## config.mk

```make
export PLATFORM = asap7
export DESIGN_NAME = wb_arbiter
export DESIGN_NICKNAME = d
export VERILOG_FILES = /design/src/rtl/wb_arbiter.sv
export SDC_FILE = /design/constraint.sdc
export NUM_CORES = 1
export LEC_CHECK = 0
export ABC_AREA = 1
export BUFFER_PORTS_ARGS = -buffer_cell BUFx2_ASAP7_75t_R
export CELL_PAD_IN_SITES_DETAIL_PLACEMENT = 0
export CELL_PAD_IN_SITES_GLOBAL_PLACEMENT = 1
export CORE_ASPECT_RATIO = 1.5
export CORE_MARGIN = 1
export CORE_UTILIZATION = 45
export CORNER = TC
export DETAILED_ROUTE_END_ITERATION = 8
export GPL_TIMING_DRIVEN = 0
export PLACE_DENSITY = 0.77
export RECOVER_POWER = 50
export SLEW_MARGIN = 0
export SYNTH_ARGS = -nofsm -noshare
export SYNTH_HDL_FRONTEND = slang
export SYNTH_SLANG_ARGS = --single-unit
```

## constraint.sdc

```tcl
# times in ps, capacitances in fF
create_clock -name clk -period 950 [get_ports clk]
set_input_delay 95 -clock clk [delete_from_list [all_inputs] [get_ports clk]]
set_output_delay 95 -clock clk [all_outputs]
set_load 0.5 [all_outputs]
```

## src/rtl/wb_arbiter.sv

```systemverilog
// Writeback arbiter: merges 1-cycle ALU results with buffered memory results into one registered regfile write per cycle.
// Latency ALU 1 cycle, memory 2+ cycles; memory backpressured only by a full 2-entry buffer, ALU is never stalled.
module wb_arbiter #(
    parameter int N = 32,
    parameter int W = 32,
    localparam int A = $clog2(N)
) (
    input  logic         clk,
    input  logic         rst,
    input  logic         alu_valid,
    input  logic [A-1:0] alu_rd,
    input  logic [W-1:0] alu_data,
    input  logic         mem_valid,
    output logic         mem_ready,
    input  logic [A-1:0] mem_rd,
    input  logic [W-1:0] mem_data,
    output logic         wen,
    output logic [A-1:0] waddr,
    output logic [W-1:0] wdata,
    output logic [1:0]   buf_count
);

    logic [A-1:0] rd_q   [2];
    logic [A-1:0] rd_d   [2];
    logic [W-1:0] data_q [2];
    logic [W-1:0] data_d [2];
    logic [1:0]   live_q;
    logic [1:0]   live_d;
    logic         head_q, head_d;
    logic [1:0]   count_q, count_d;
    logic         wen_q, wen_d;
    logic [A-1:0] waddr_q, waddr_d;
    logic [W-1:0] wdata_q, wdata_d;

    logic alu_eff, mem_acc, push, pop, head_live, tail;

    assign mem_ready = (count_q != 2'd2);

    always_comb begin
        alu_eff   = alu_valid && (alu_rd != '0);
        mem_acc   = mem_valid && mem_ready;
        // Memory results are older than a concurrent ALU write, so a same-rd one is stale on arrival.
        push      = mem_acc && (mem_rd != '0) && !(alu_eff && (mem_rd == alu_rd));
        head_live = (count_q != 2'd0) && live_q[head_q];
        // Dead heads drain regardless of the ALU; live heads only when the port is free.
        pop       = (count_q != 2'd0) && (!live_q[head_q] || !alu_eff);
        tail      = head_q ^ (count_q == 2'd1);

        rd_d   = rd_q;
        data_d = data_q;
        live_d = live_q;
        for (int i = 0; i < 2; i++) begin
            if (alu_eff && (rd_q[i] == alu_rd)) begin
                live_d[i] = 1'b0;
            end
        end
        if (pop) begin
            live_d[head_q] = 1'b0;
        end
        if (push) begin
            rd_d[tail]   = mem_rd;
            data_d[tail] = mem_data;
            live_d[tail] = 1'b1;
        end
        head_d  = head_q ^ pop;
        count_d = count_q + {1'b0, push} - {1'b0, pop};

        wen_d   = 1'b0;
        waddr_d = waddr_q;
        wdata_d = wdata_q;
        if (alu_eff) begin
            wen_d   = 1'b1;
            waddr_d = alu_rd;
            wdata_d = alu_data;
        end else if (head_live) begin
            wen_d   = 1'b1;
            waddr_d = rd_q[head_q];
            wdata_d = data_q[head_q];
        end
    end

    always_ff @(posedge clk or posedge rst) begin
        if (rst) begin
            for (int i = 0; i < 2; i++) begin
                rd_q[i]   <= '0;
                data_q[i] <= '0;
            end
            live_q  <= '0;
            head_q  <= 1'b0;
            count_q <= 2'd0;
            wen_q   <= 1'b0;
            waddr_q <= '0;
            wdata_q <= '0;
        end else begin
            rd_q    <= rd_d;
            data_q  <= data_d;
            live_q  <= live_d;
            head_q  <= head_d;
            count_q <= count_d;
            wen_q   <= wen_d;
            waddr_q <= waddr_d;
            wdata_q <= wdata_d;
        end
    end

    assign wen       = wen_q;
    assign waddr     = waddr_q;
    assign wdata     = wdata_q;
    assign buf_count = count_q;

endmodule

```

==> results.cfg, run 1 <==
[synthesis]
synth_top_area_frac = 0.502
synth_top_cell_by_area = DFFASRHQNx1
synth_area_leaders = DFFASRHQNx1 50%, AO21x1 11%, NOR2x1 7.7%
syn_inst = 609
dominantRegCellSynth = DFFASRHQNx1
async_flop_share = 1.00
netlist-cell-type-count = 28
ys_warn_count = 1
synth_seq_cells = 117
yosysSeqAreaShare = 0.502
synth.avg_cell_area_um2 = 0.145
syn_area_um2 = 88.3

[final_layout]
multi_input_area_um2 = 36.1
final_net_count = 943
final_area_um2 = 111
instances_no_fill = 1001
final_layout_size_suffix_gt1_frac = 0.271
area_growth_pct = 25.4
regArea_um2 = 44.4
n_fill_cell = 1084
final_cell_mix = 153 x BUFx2, 117 x DFFASRHQNx1, 117 x TIEHIx1, 109 x AO21x1, 86 x INVx1
final_common_cell = BUFx2
n_antenna_cell = 0

[setup_path]
critical_path_class = primary input to async pin
crit_chain = BUFx2, INVx1, BUFx2, BUFx2, BUFx2
rr_endpoint = wdata[7]
critPathBufInv = 5
r2r_slack_ps = 606
crit_arrival_ps = 497
cp_slowest_cell = BUFx2
cp.required_ps = 1050
slowest_delay_ps = 102
critPathLaunchType = primary input
worst_path_most_repeated_cell = BUFx2
rr_startpoint = head_q
critPathTopFamily = buffers and inverters
cp-end-kind = async pin
r2r_cells = 9
critical_path.max_fanout = 38

[hold_path]
hp-class = primary input to register
hold_start = mem_data[17]
whs_path_depth = 2
holdPathEnd = data_q[17]

[grt]
grt_pass1_wl_mm = 3.24
grtUsageTotal = 0.102
grt_pass1_vias = 6303
grt_max_degree = 39
grt_overflow = 0

[drt]
drt_iter0_drc = 139
highest_layer = M5
wl_m3_mm = 1.14
ant_nets = 0
drcViolationCount = 0
viasPerCell = 6.44
vias = 6448
dr.pass1.iters = 4
wl_m2_um = 713
post_drt_wl_per_cell_um = 2.11
wl_m4_um = 175
routed_wl_mm = 2.12

[die]
io_pins = 119
core_area_um2 = 194
start_util = 0.455
dieHeight_um = 19.2
die_width_um = 13.4
die-area_um2 = 257
rows = 63

[sta]
finalCritPeriodShare = 0.418
fin_crit_ps = 397
slew_violations = 0
finClkSkew_ps = 4.85
setup_viol = 0
max_clock_freq_mhz = 2520
maxSlewHeadroom = 0.438
final_hold_viol_count = 0
rsz0062_at_grt = false
finalSetupTns_ps = 0
worst_pin_slew_ps = 180
whs_ps = 34.1

[run_status]
outcome = complete, no violations

[placed_design]
postPlaceCellArea_um2 = 107
portBuffers = 118
gp_congestion = 0.540
dpl.cell_count = 972
dpl.hpwl_mm = 1.60

[power]
power_frac_seq = 0.333
power_density_mw_per_mm2 = 7870
ir_worst_vdd_mv = 1.96
p_switching_mw = 0.315
clock_power_share = 0.181
internal_power_mw = 0.556
combPwrFrac = 0.485
power.leakage_nw = 69.6
p_total_mw = 0.871
p_sw_frac = 0.361

[flow_run]
drv_cap = 0

[clock_network]
cts_made_buffers = 17
cts_resized = 0
clk_pin_slew_ps = 14
cts_hold_buf = 0
postCtsSetupBuffers = 0
cts_buffer_depth = 2
cts.htree.levels = 4
clock-sinks = 117
cts_tree = built
clockRootBuffer = BUFx4
clk_latency_ps = 83
==> final cells by class <==
class	instances	area share
clock inverters	2	0.00132
tie cells	117	0.0462
clock buffers	27	0.0433
inverters	88	0.0356
multi-input cells	362	0.326
plain buffers	41	0.0342
repair buffers	121	0.0797
well taps	126	0.0332
flip-flops and latches	117	0.401
==> worst max path at each step <==
stage                     startpoint            to  slack, ps  cells past startpoint
after floorplan                  rst  buf_count[0]        542                      1
after global placement           rst      wdata[0]        432                      2
after detailed placement   alu_rd[2]    data_q[62]        557                     10
after CTS                     head_q      wdata[7]        602                      9
after global routing             rst    data_q[63]        529                      5
final                            rst       rd_q[9]        553                      5
==> through the flow <==
| step | utilization | worst slack [ps] |
|---|---|---|
| floorplan | - | 542 |
| global placement | 0.545 | 432 |
| detailed placement | 0.551 | 557 |
| CTS | 0.576 | 602 |
| global route | 0.571 | 529 |
| finish | 0.571 | 553 |
==> worst register-to-register path, stage delays in order, from the launching register on <==
cell and delay, ps:
DFFASRHQNx1 54, BUFx2 30, AND2x2 26, AOI21x1 16
NAND2x1 35, INVx1 25, BUFx2 39, BUFx2 43
AND3x1 35, AO221x1 23
==> power by group through the flow <==
| stage | sequential (mW) | combinational, mW | clock [mW] |
|---|---|---|---|
| final | 0.290 | 0.423 | 0.158 |
| after global routing | 0.294 | 0.444 | 0.164 |
| after CTS | 0.291 | 0.427 | 0.160 |
| after detailed placement | 0.293 | 0.424 | 0 |
| after global placement | 0.293 | 0.418 | 0 |
| after floorplan | 0.289 | 0.340 | 0 |
==> kinds of logic after synthesis <==
| kind of cell | after synthesis | share of synthesized area |
|---|---|---|
| simple gates | 177 | 0.181 |
| buf+inv | 129 | 0.0877 |
| compound gates | 165 | 0.192 |
| xor+xnor | 20 | 0.0363 |
| other cells | 1 | 0.000496 |
| flops | 117 | 0.502 |
==> synth_stat cells, drive strengths merged (5+ instances only) <==
library cell	count
AO221	32
DFFASRHQN	117
INV	88
AND2	13
NAND2	17
XOR2	20
OA211	5
BUF	41
OAI21	5
AOI21	12
AO21	109
NOR2	78
AND3	59
==> routing by layer <==
layer  GRT usage  vias to the layer above
M5        0.0355                        0
M7             0                        -
M1             -                     2404
M4        0.0293                       90
M2         0.204                     3585
M6             0                        0
M3         0.227                      369
==> sequential cells by signal, summed over array words and instances (netlist names) <==
signal     count
data_q        64
wdata         32
rd_q          10
waddr          5
buf_count      2
live_q         2
head_q         1
wen            1
No activity file was read; power rests on OpenSTA's default activity.
==> run 2: changes to the inputs <==
--- a/config.mk
+++ b/config.mk
@@ -11,11 +11,11 @@
 export CELL_PAD_IN_SITES_GLOBAL_PLACEMENT = 1
 export CORE_ASPECT_RATIO = 1.5
 export CORE_MARGIN = 1
-export CORE_UTILIZATION = 45
+export CORE_UTILIZATION = 41
 export CORNER = TC
 export DETAILED_ROUTE_END_ITERATION = 8
 export GPL_TIMING_DRIVEN = 0
-export PLACE_DENSITY = 0.77
+export PLACE_DENSITY = 0.74
 export RECOVER_POWER = 50
 export SLEW_MARGIN = 0
 export SYNTH_ARGS = -nofsm -noshare
==> constraint.sdc (replaced) <==
# times in ps, capacitances in fF
create_clock -name clk -period 350 [get_ports clk]
set_input_delay 35 -clock clk [delete_from_list [all_inputs] [get_ports clk]]
set_output_delay 35 -clock clk [all_outputs]
set_load 0.5 [all_outputs]
==> run 2 against run 1 <==
Setup slack got worse by 540 ps. Power rose to 2.8 times the previous value. Clock skew fell by 0.22 ps. Clock power rose to 2.7 times the previous value. First-iteration DRC count rose by 14%. Worst hold slack got worse by 30 ps. Die area rose by 8.5%. Core utilization rose by 0.22 points. Highest routed layer unchanged.
==> results.cfg, run 2 (synthesis gave the netlist of run 1 again) <==
[placed_design]
dpl.hpwl_mm = 1.62
gp_congestion = 0.560
postPlaceCellArea_um2 = 107
portBuffers = 118
post-place-ws_ps = 5.74
dpl.cell_count = 977

[setup_path]
slowest_delay_ps = 54
worst_path_most_repeated_cell = BUFx2
crit_chain = BUFx2, AND2x2, AOI21x1, NAND2x2, INVx1, BUFx2, BUFx2, AND3x1, AO221x1
cp_slowest_cell = DFFASRHQNx1
critical_path.max_fanout = 10
rr_startpoint = head_q
cp.required_ps = 413
critPathBufInv = 4
cp-startpoint = head_q
crit_arrival_ps = 398
critical_path_class = register to register
critPathTopFamily = buffers and inverters
cp-end-kind = register
critPathLaunchType = register

[clock_network]
cts_buffer_depth = 2
cts.htree.levels = 4
clk_pin_slew_ps = 15
clk_latency_ps = 84
cts_made_buffers = 17
clockRootBuffer = BUFx4
clock-sinks = 117
cts_tree = built

[drt]
post_drt_wl_per_cell_um = 1.97
routed_wl_mm = 2.29
drt_iter0_drc = 159
wl_m4_um = 172
dr.pass1.iters = 4
wl_m2_um = 777
viasPerCell = 6.24
ant_nets = 0
drcViolationCount = 0
highest_layer = M5
vias = 7237
wl_m3_mm = 1.24

[power]
ir_worst_vdd_mv = 4.30
power.leakage_nw = 79.9
p_total_mw = 2.40
power_density_mw_per_mm2 = 19700

[sta]
whs_ps = 4.36
slew_violations = 0
final_hold_viol_count = 0
max_clock_freq_mhz = 2980
finalCritPeriodShare = 0.957
maxSlewHeadroom = 0.0913
worst_pin_slew_ps = 291
finalSetupTns_ps = 0
fin_ws_ps = 15.0
rsz0062_at_grt = false
setup_viol = 0
fin_crit_ps = 335
finClkSkew_ps = 4.63

[final_layout]
top_register = data_q
final_cell_mix = 297 x BUFx2, 117 x DFFASRHQNx1, 117 x TIEHIx1, 109 x AO21x1, 85 x INVx1
final_net_count = 1092
largest_register_ffs = 64
instances_no_fill = 1159
n_antenna_cell = 0
final_core_util = 0.573
area_growth_pct = 38.2
final_area_um2 = 122
final_common_cell = BUFx2
final_layout_size_suffix_gt1_frac = 0.382

[flow_run]
drv_cap = 0

[hold_path]
hold_start = alu_data[0]
hp-class = primary input to register

[die]
start_util = 0.415
die-area_um2 = 279
die_width_um = 14.0
rows = 66
dieHeight_um = 20.0
core_area_um2 = 213
io_pins = 119

[run_status]
outcome = complete, no violations

[grt]
grt_overflow = 0
grt_pass1_wl_mm = 3.63
grt_max_degree = 45
grt_pass1_vias = 7210
grtUsageTotal = 0.103
## run 2: path summary, 6_finish.rpt
kind,end,slack [ps],cells past startpoint
worst max-delay path,wdata[4],15,9
worst min-delay path,wdata[0],4,5
worst max register to register,wdata[4],15,9
worst min register to register,data_q[44],69,2
max in group asynchronous,wdata[0],18,6
min in group asynchronous,wdata[22],55,4
## run 2: area by class of cell
class / count / area, µm²
tie: 117 / 5.12
timing repair buffer: 270 / 19.7
buffer: 41 / 3.79
fill: 1177 / 90.7
sequential: 117 / 44.4
clock buffer: 19 / 3.78
inverter: 88 / 3.95
clock inverter: 13 / 1.20
tap: 132 / 3.85
multi-input combinational: 362 / 36.2
## run 2: power breakdown
group / total [mW] / switching (mW) / internal (mW)
sequential: 0.787 / 0.110 / 0.677
combinational: 1.19 / 0.608 / 0.579
clock: 0.431 / 0.189 / 0.242
total: 2.40 / 0.906 / 1.50
## run 2: routing by layer
metal,vias to the layer above,global-route usage
M7,-,0
M6,0,0
M5,0,0.0394
M4,97,0.0257
M3,405,0.229
M2,4030,0.205
M1,2705,-
## run 2: repair_timing
action,in CTS,in global routing
endpoints found under the hold margin,140,9
hold buffers,141,9
endpoints found under the setup margin,0,15
setup buffers,0,0
resized for setup,0,1
## run 2: worst register-to-register path: cells and delay by family, from the launching register on
family / cells / stage delay [ps]
compound gates: 2 / 42
buf+inv: 4 / 133
flops: 1 / 54
simple gates: 3 / 86
==> run 3: changes to the inputs <==
--- a/config.mk
+++ b/config.mk
@@ -11,11 +11,11 @@
 export CELL_PAD_IN_SITES_GLOBAL_PLACEMENT = 1
 export CORE_ASPECT_RATIO = 1.5
 export CORE_MARGIN = 1
-export CORE_UTILIZATION = 41
+export CORE_UTILIZATION = 45
 export CORNER = TC
 export DETAILED_ROUTE_END_ITERATION = 8
 export GPL_TIMING_DRIVEN = 0
-export PLACE_DENSITY = 0.74
+export PLACE_DENSITY = 0.77
 export RECOVER_POWER = 50
 export SLEW_MARGIN = 0
 export SYNTH_ARGS = -nofsm -noshare
==> constraint.sdc (replaced) <==
# times in ps, capacitances in fF
create_clock -name clk -period 420 [get_ports clk]
set_input_delay 42 -clock clk [delete_from_list [all_inputs] [get_ports clk]]
set_output_delay 42 -clock clk [all_outputs]
set_load 0.5 [all_outputs]
==> run 3 against run 2 <==
Clock-buffer cell count rose by 8. Worst hold slack got worse by 0.54 ps. Power decreased by 17%. Clock skew up 0.54 ps. Design area down 1.1%. Via count down 1.5%. Non-clock buffer count down 14. Clock power is 17% lower. Critical path depth shrank 2.
==> results.cfg, run 3 (synthesis gave the netlist of run 1 again) <==
[clock_network]
cts_resized = 0
cts_made_buffers = 17
clk_pin_slew_ps = 13
clk_latency_ps = 83
cts.htree.levels = 4
clock-sinks = 117
cts_buffer_depth = 2
cts_tree = built
clockRootBuffer = BUFx4

[run_status]
outcome = complete, no violations

[sta]
finalCritPeriodShare = 0.859
fin_crit_ps = 361
max_clock_freq_mhz = 2770
slew_violations = 0
setup_viol = 0
maxSlewHeadroom = 0.418
rsz0062_at_grt = false
finClkSkew_ps = 5.17
final_hold_viol_count = 0
finalSetupTns_ps = 0
worst_pin_slew_ps = 186

[setup_path]
critical_path_class = primary input to async pin
cp.required_ps = 518
r2r_cells = 9
rr_endpoint = wdata[7]
crit_chain = BUFx2, BUFx2, BUFx2, INVx1, BUFx2, BUFx2, BUFx3
rr_startpoint = head_q
crit_arrival_ps = 459
critPathLaunchType = primary input
cp_slowest_cell = BUFx2
worst_path_most_repeated_cell = BUFx2
slowest_delay_ps = 100
r2r_slack_ps = 73
endpoint = rd_q[9]
cp-end-kind = async pin
cp-startpoint = rst
critical_path.max_fanout = 38

[drt]
drcViolationCount = 0
routed_wl_mm = 2.23
dr.pass1.iters = 4
viasPerCell = 6.27
drt_iter0_drc = 120
post_drt_wl_per_cell_um = 1.97
ant_nets = 0
vias = 7125

[grt]
grt_max_degree = 39
grt_pass1_wl_mm = 3.46
grt_pass1_vias = 6985
grtUsageTotal = 0.107
grt_overflow = 0

[placed_design]
postPlaceCellArea_um2 = 107
dpl.cell_count = 972
dpl.hpwl_mm = 1.60
gp_congestion = 0.540
portBuffers = 118

[final_layout]
area_growth_pct = 36.7
largest_register_ffs = 64
top_register = data_q
final_layout_size_suffix_gt1_frac = 0.370
final_cell_mix = 287 x BUFx2, 117 x DFFASRHQNx1, 117 x TIEHIx1, 109 x AO21x1, 85 x INVx1
n_fill_cell = 1076
final_common_cell = BUFx2
n_antenna_cell = 0
final_net_count = 1078
instances_no_fill = 1136
final_area_um2 = 121
final_core_util = 0.622

[die]
start_util = 0.455
die_width_um = 13.4
io_pins = 119
dieHeight_um = 19.2
rows = 63
die-area_um2 = 257
core_area_um2 = 194

[hold_path]
hp-class = primary input to register
whs_path_depth = 3

[flow_run]
drv_cap = 0

[power]
ir_worst_vdd_mv = 4.47
p_total_mw = 2.00
power_density_mw_per_mm2 = 16500
power.leakage_nw = 78.9
## run 3: final cells by class
type                       instances  area [µm²]  share of cell area
tap                              126        3.67              0.0305
sequential                       117        44.4               0.368
inverter                          88        3.95              0.0328
tie                              117        5.12              0.0424
buffer                            41        3.79              0.0314
timing repair buffer             256        18.7               0.155
clock inverter                     2       0.146             0.00121
multi-input combinational        362        36.1               0.299
clock buffer                      27        4.80              0.0398
## run 3: power by group
group	switching, mW	leakage [nW]	total [mW]	internal, mW
logic	0.502	51.7	0.981	0.480
clock network	0.127	7.09	0.358	0.230
registers	0.0922	20.1	0.657	0.565
total	0.721	78.9	2.00	1.27
## run 3: how the worst min path moves through the flow
| stage | start | endpoint | slack (ps) |
|---|---|---|---|
| 4_1_cts | mem_data[23] | data_q[23] | 0.1 |
| 3_5_place_dp | rst | wdata[22] | 57 |
| 2_1_floorplan | mem_data[0] | data_q[0] | 50 |
| 5_1_grt | mem_rd[1] | rd_q[6] | 0.04 |
| 6_report | mem_rd[0] | rd_q[5] | 4 |
| 3_3_place_gp | mem_data[5] | data_q[5] | 68 |
## run 3: repair_timing
item                                    in CTS  in global routing
endpoints found under the setup margin       0                  0
hold buffers                               131                  4
setup buffers                                0                  0
hold endpoints to repair                   125                  4
## run 3: worst max-delay path: cells and delay by family
family	cells	cell delay, ps
buffers and inverters	7	382
## run 3: per-layer routing
metal	share of wire	wire length, µm	track usage
M2	0.34	753	0.213
M3	0.54	1210	0.243
M4	0.079	177	0.0290
M5	0.041	91	0.0371
M6	0	0	0
M7	0	0	0
## run 3: per-stage QoR
stage | hold WS [ps] | setup slack [ps]
final | 3.82 | 59.1
after global routing | 0.0375 | 37.1
after CTS | 0.113 | 72.2
after detailed placement | 57.3 | 73.9
after global placement | 68.3 | -44.6
after floorplan | 49.9 | 64.6
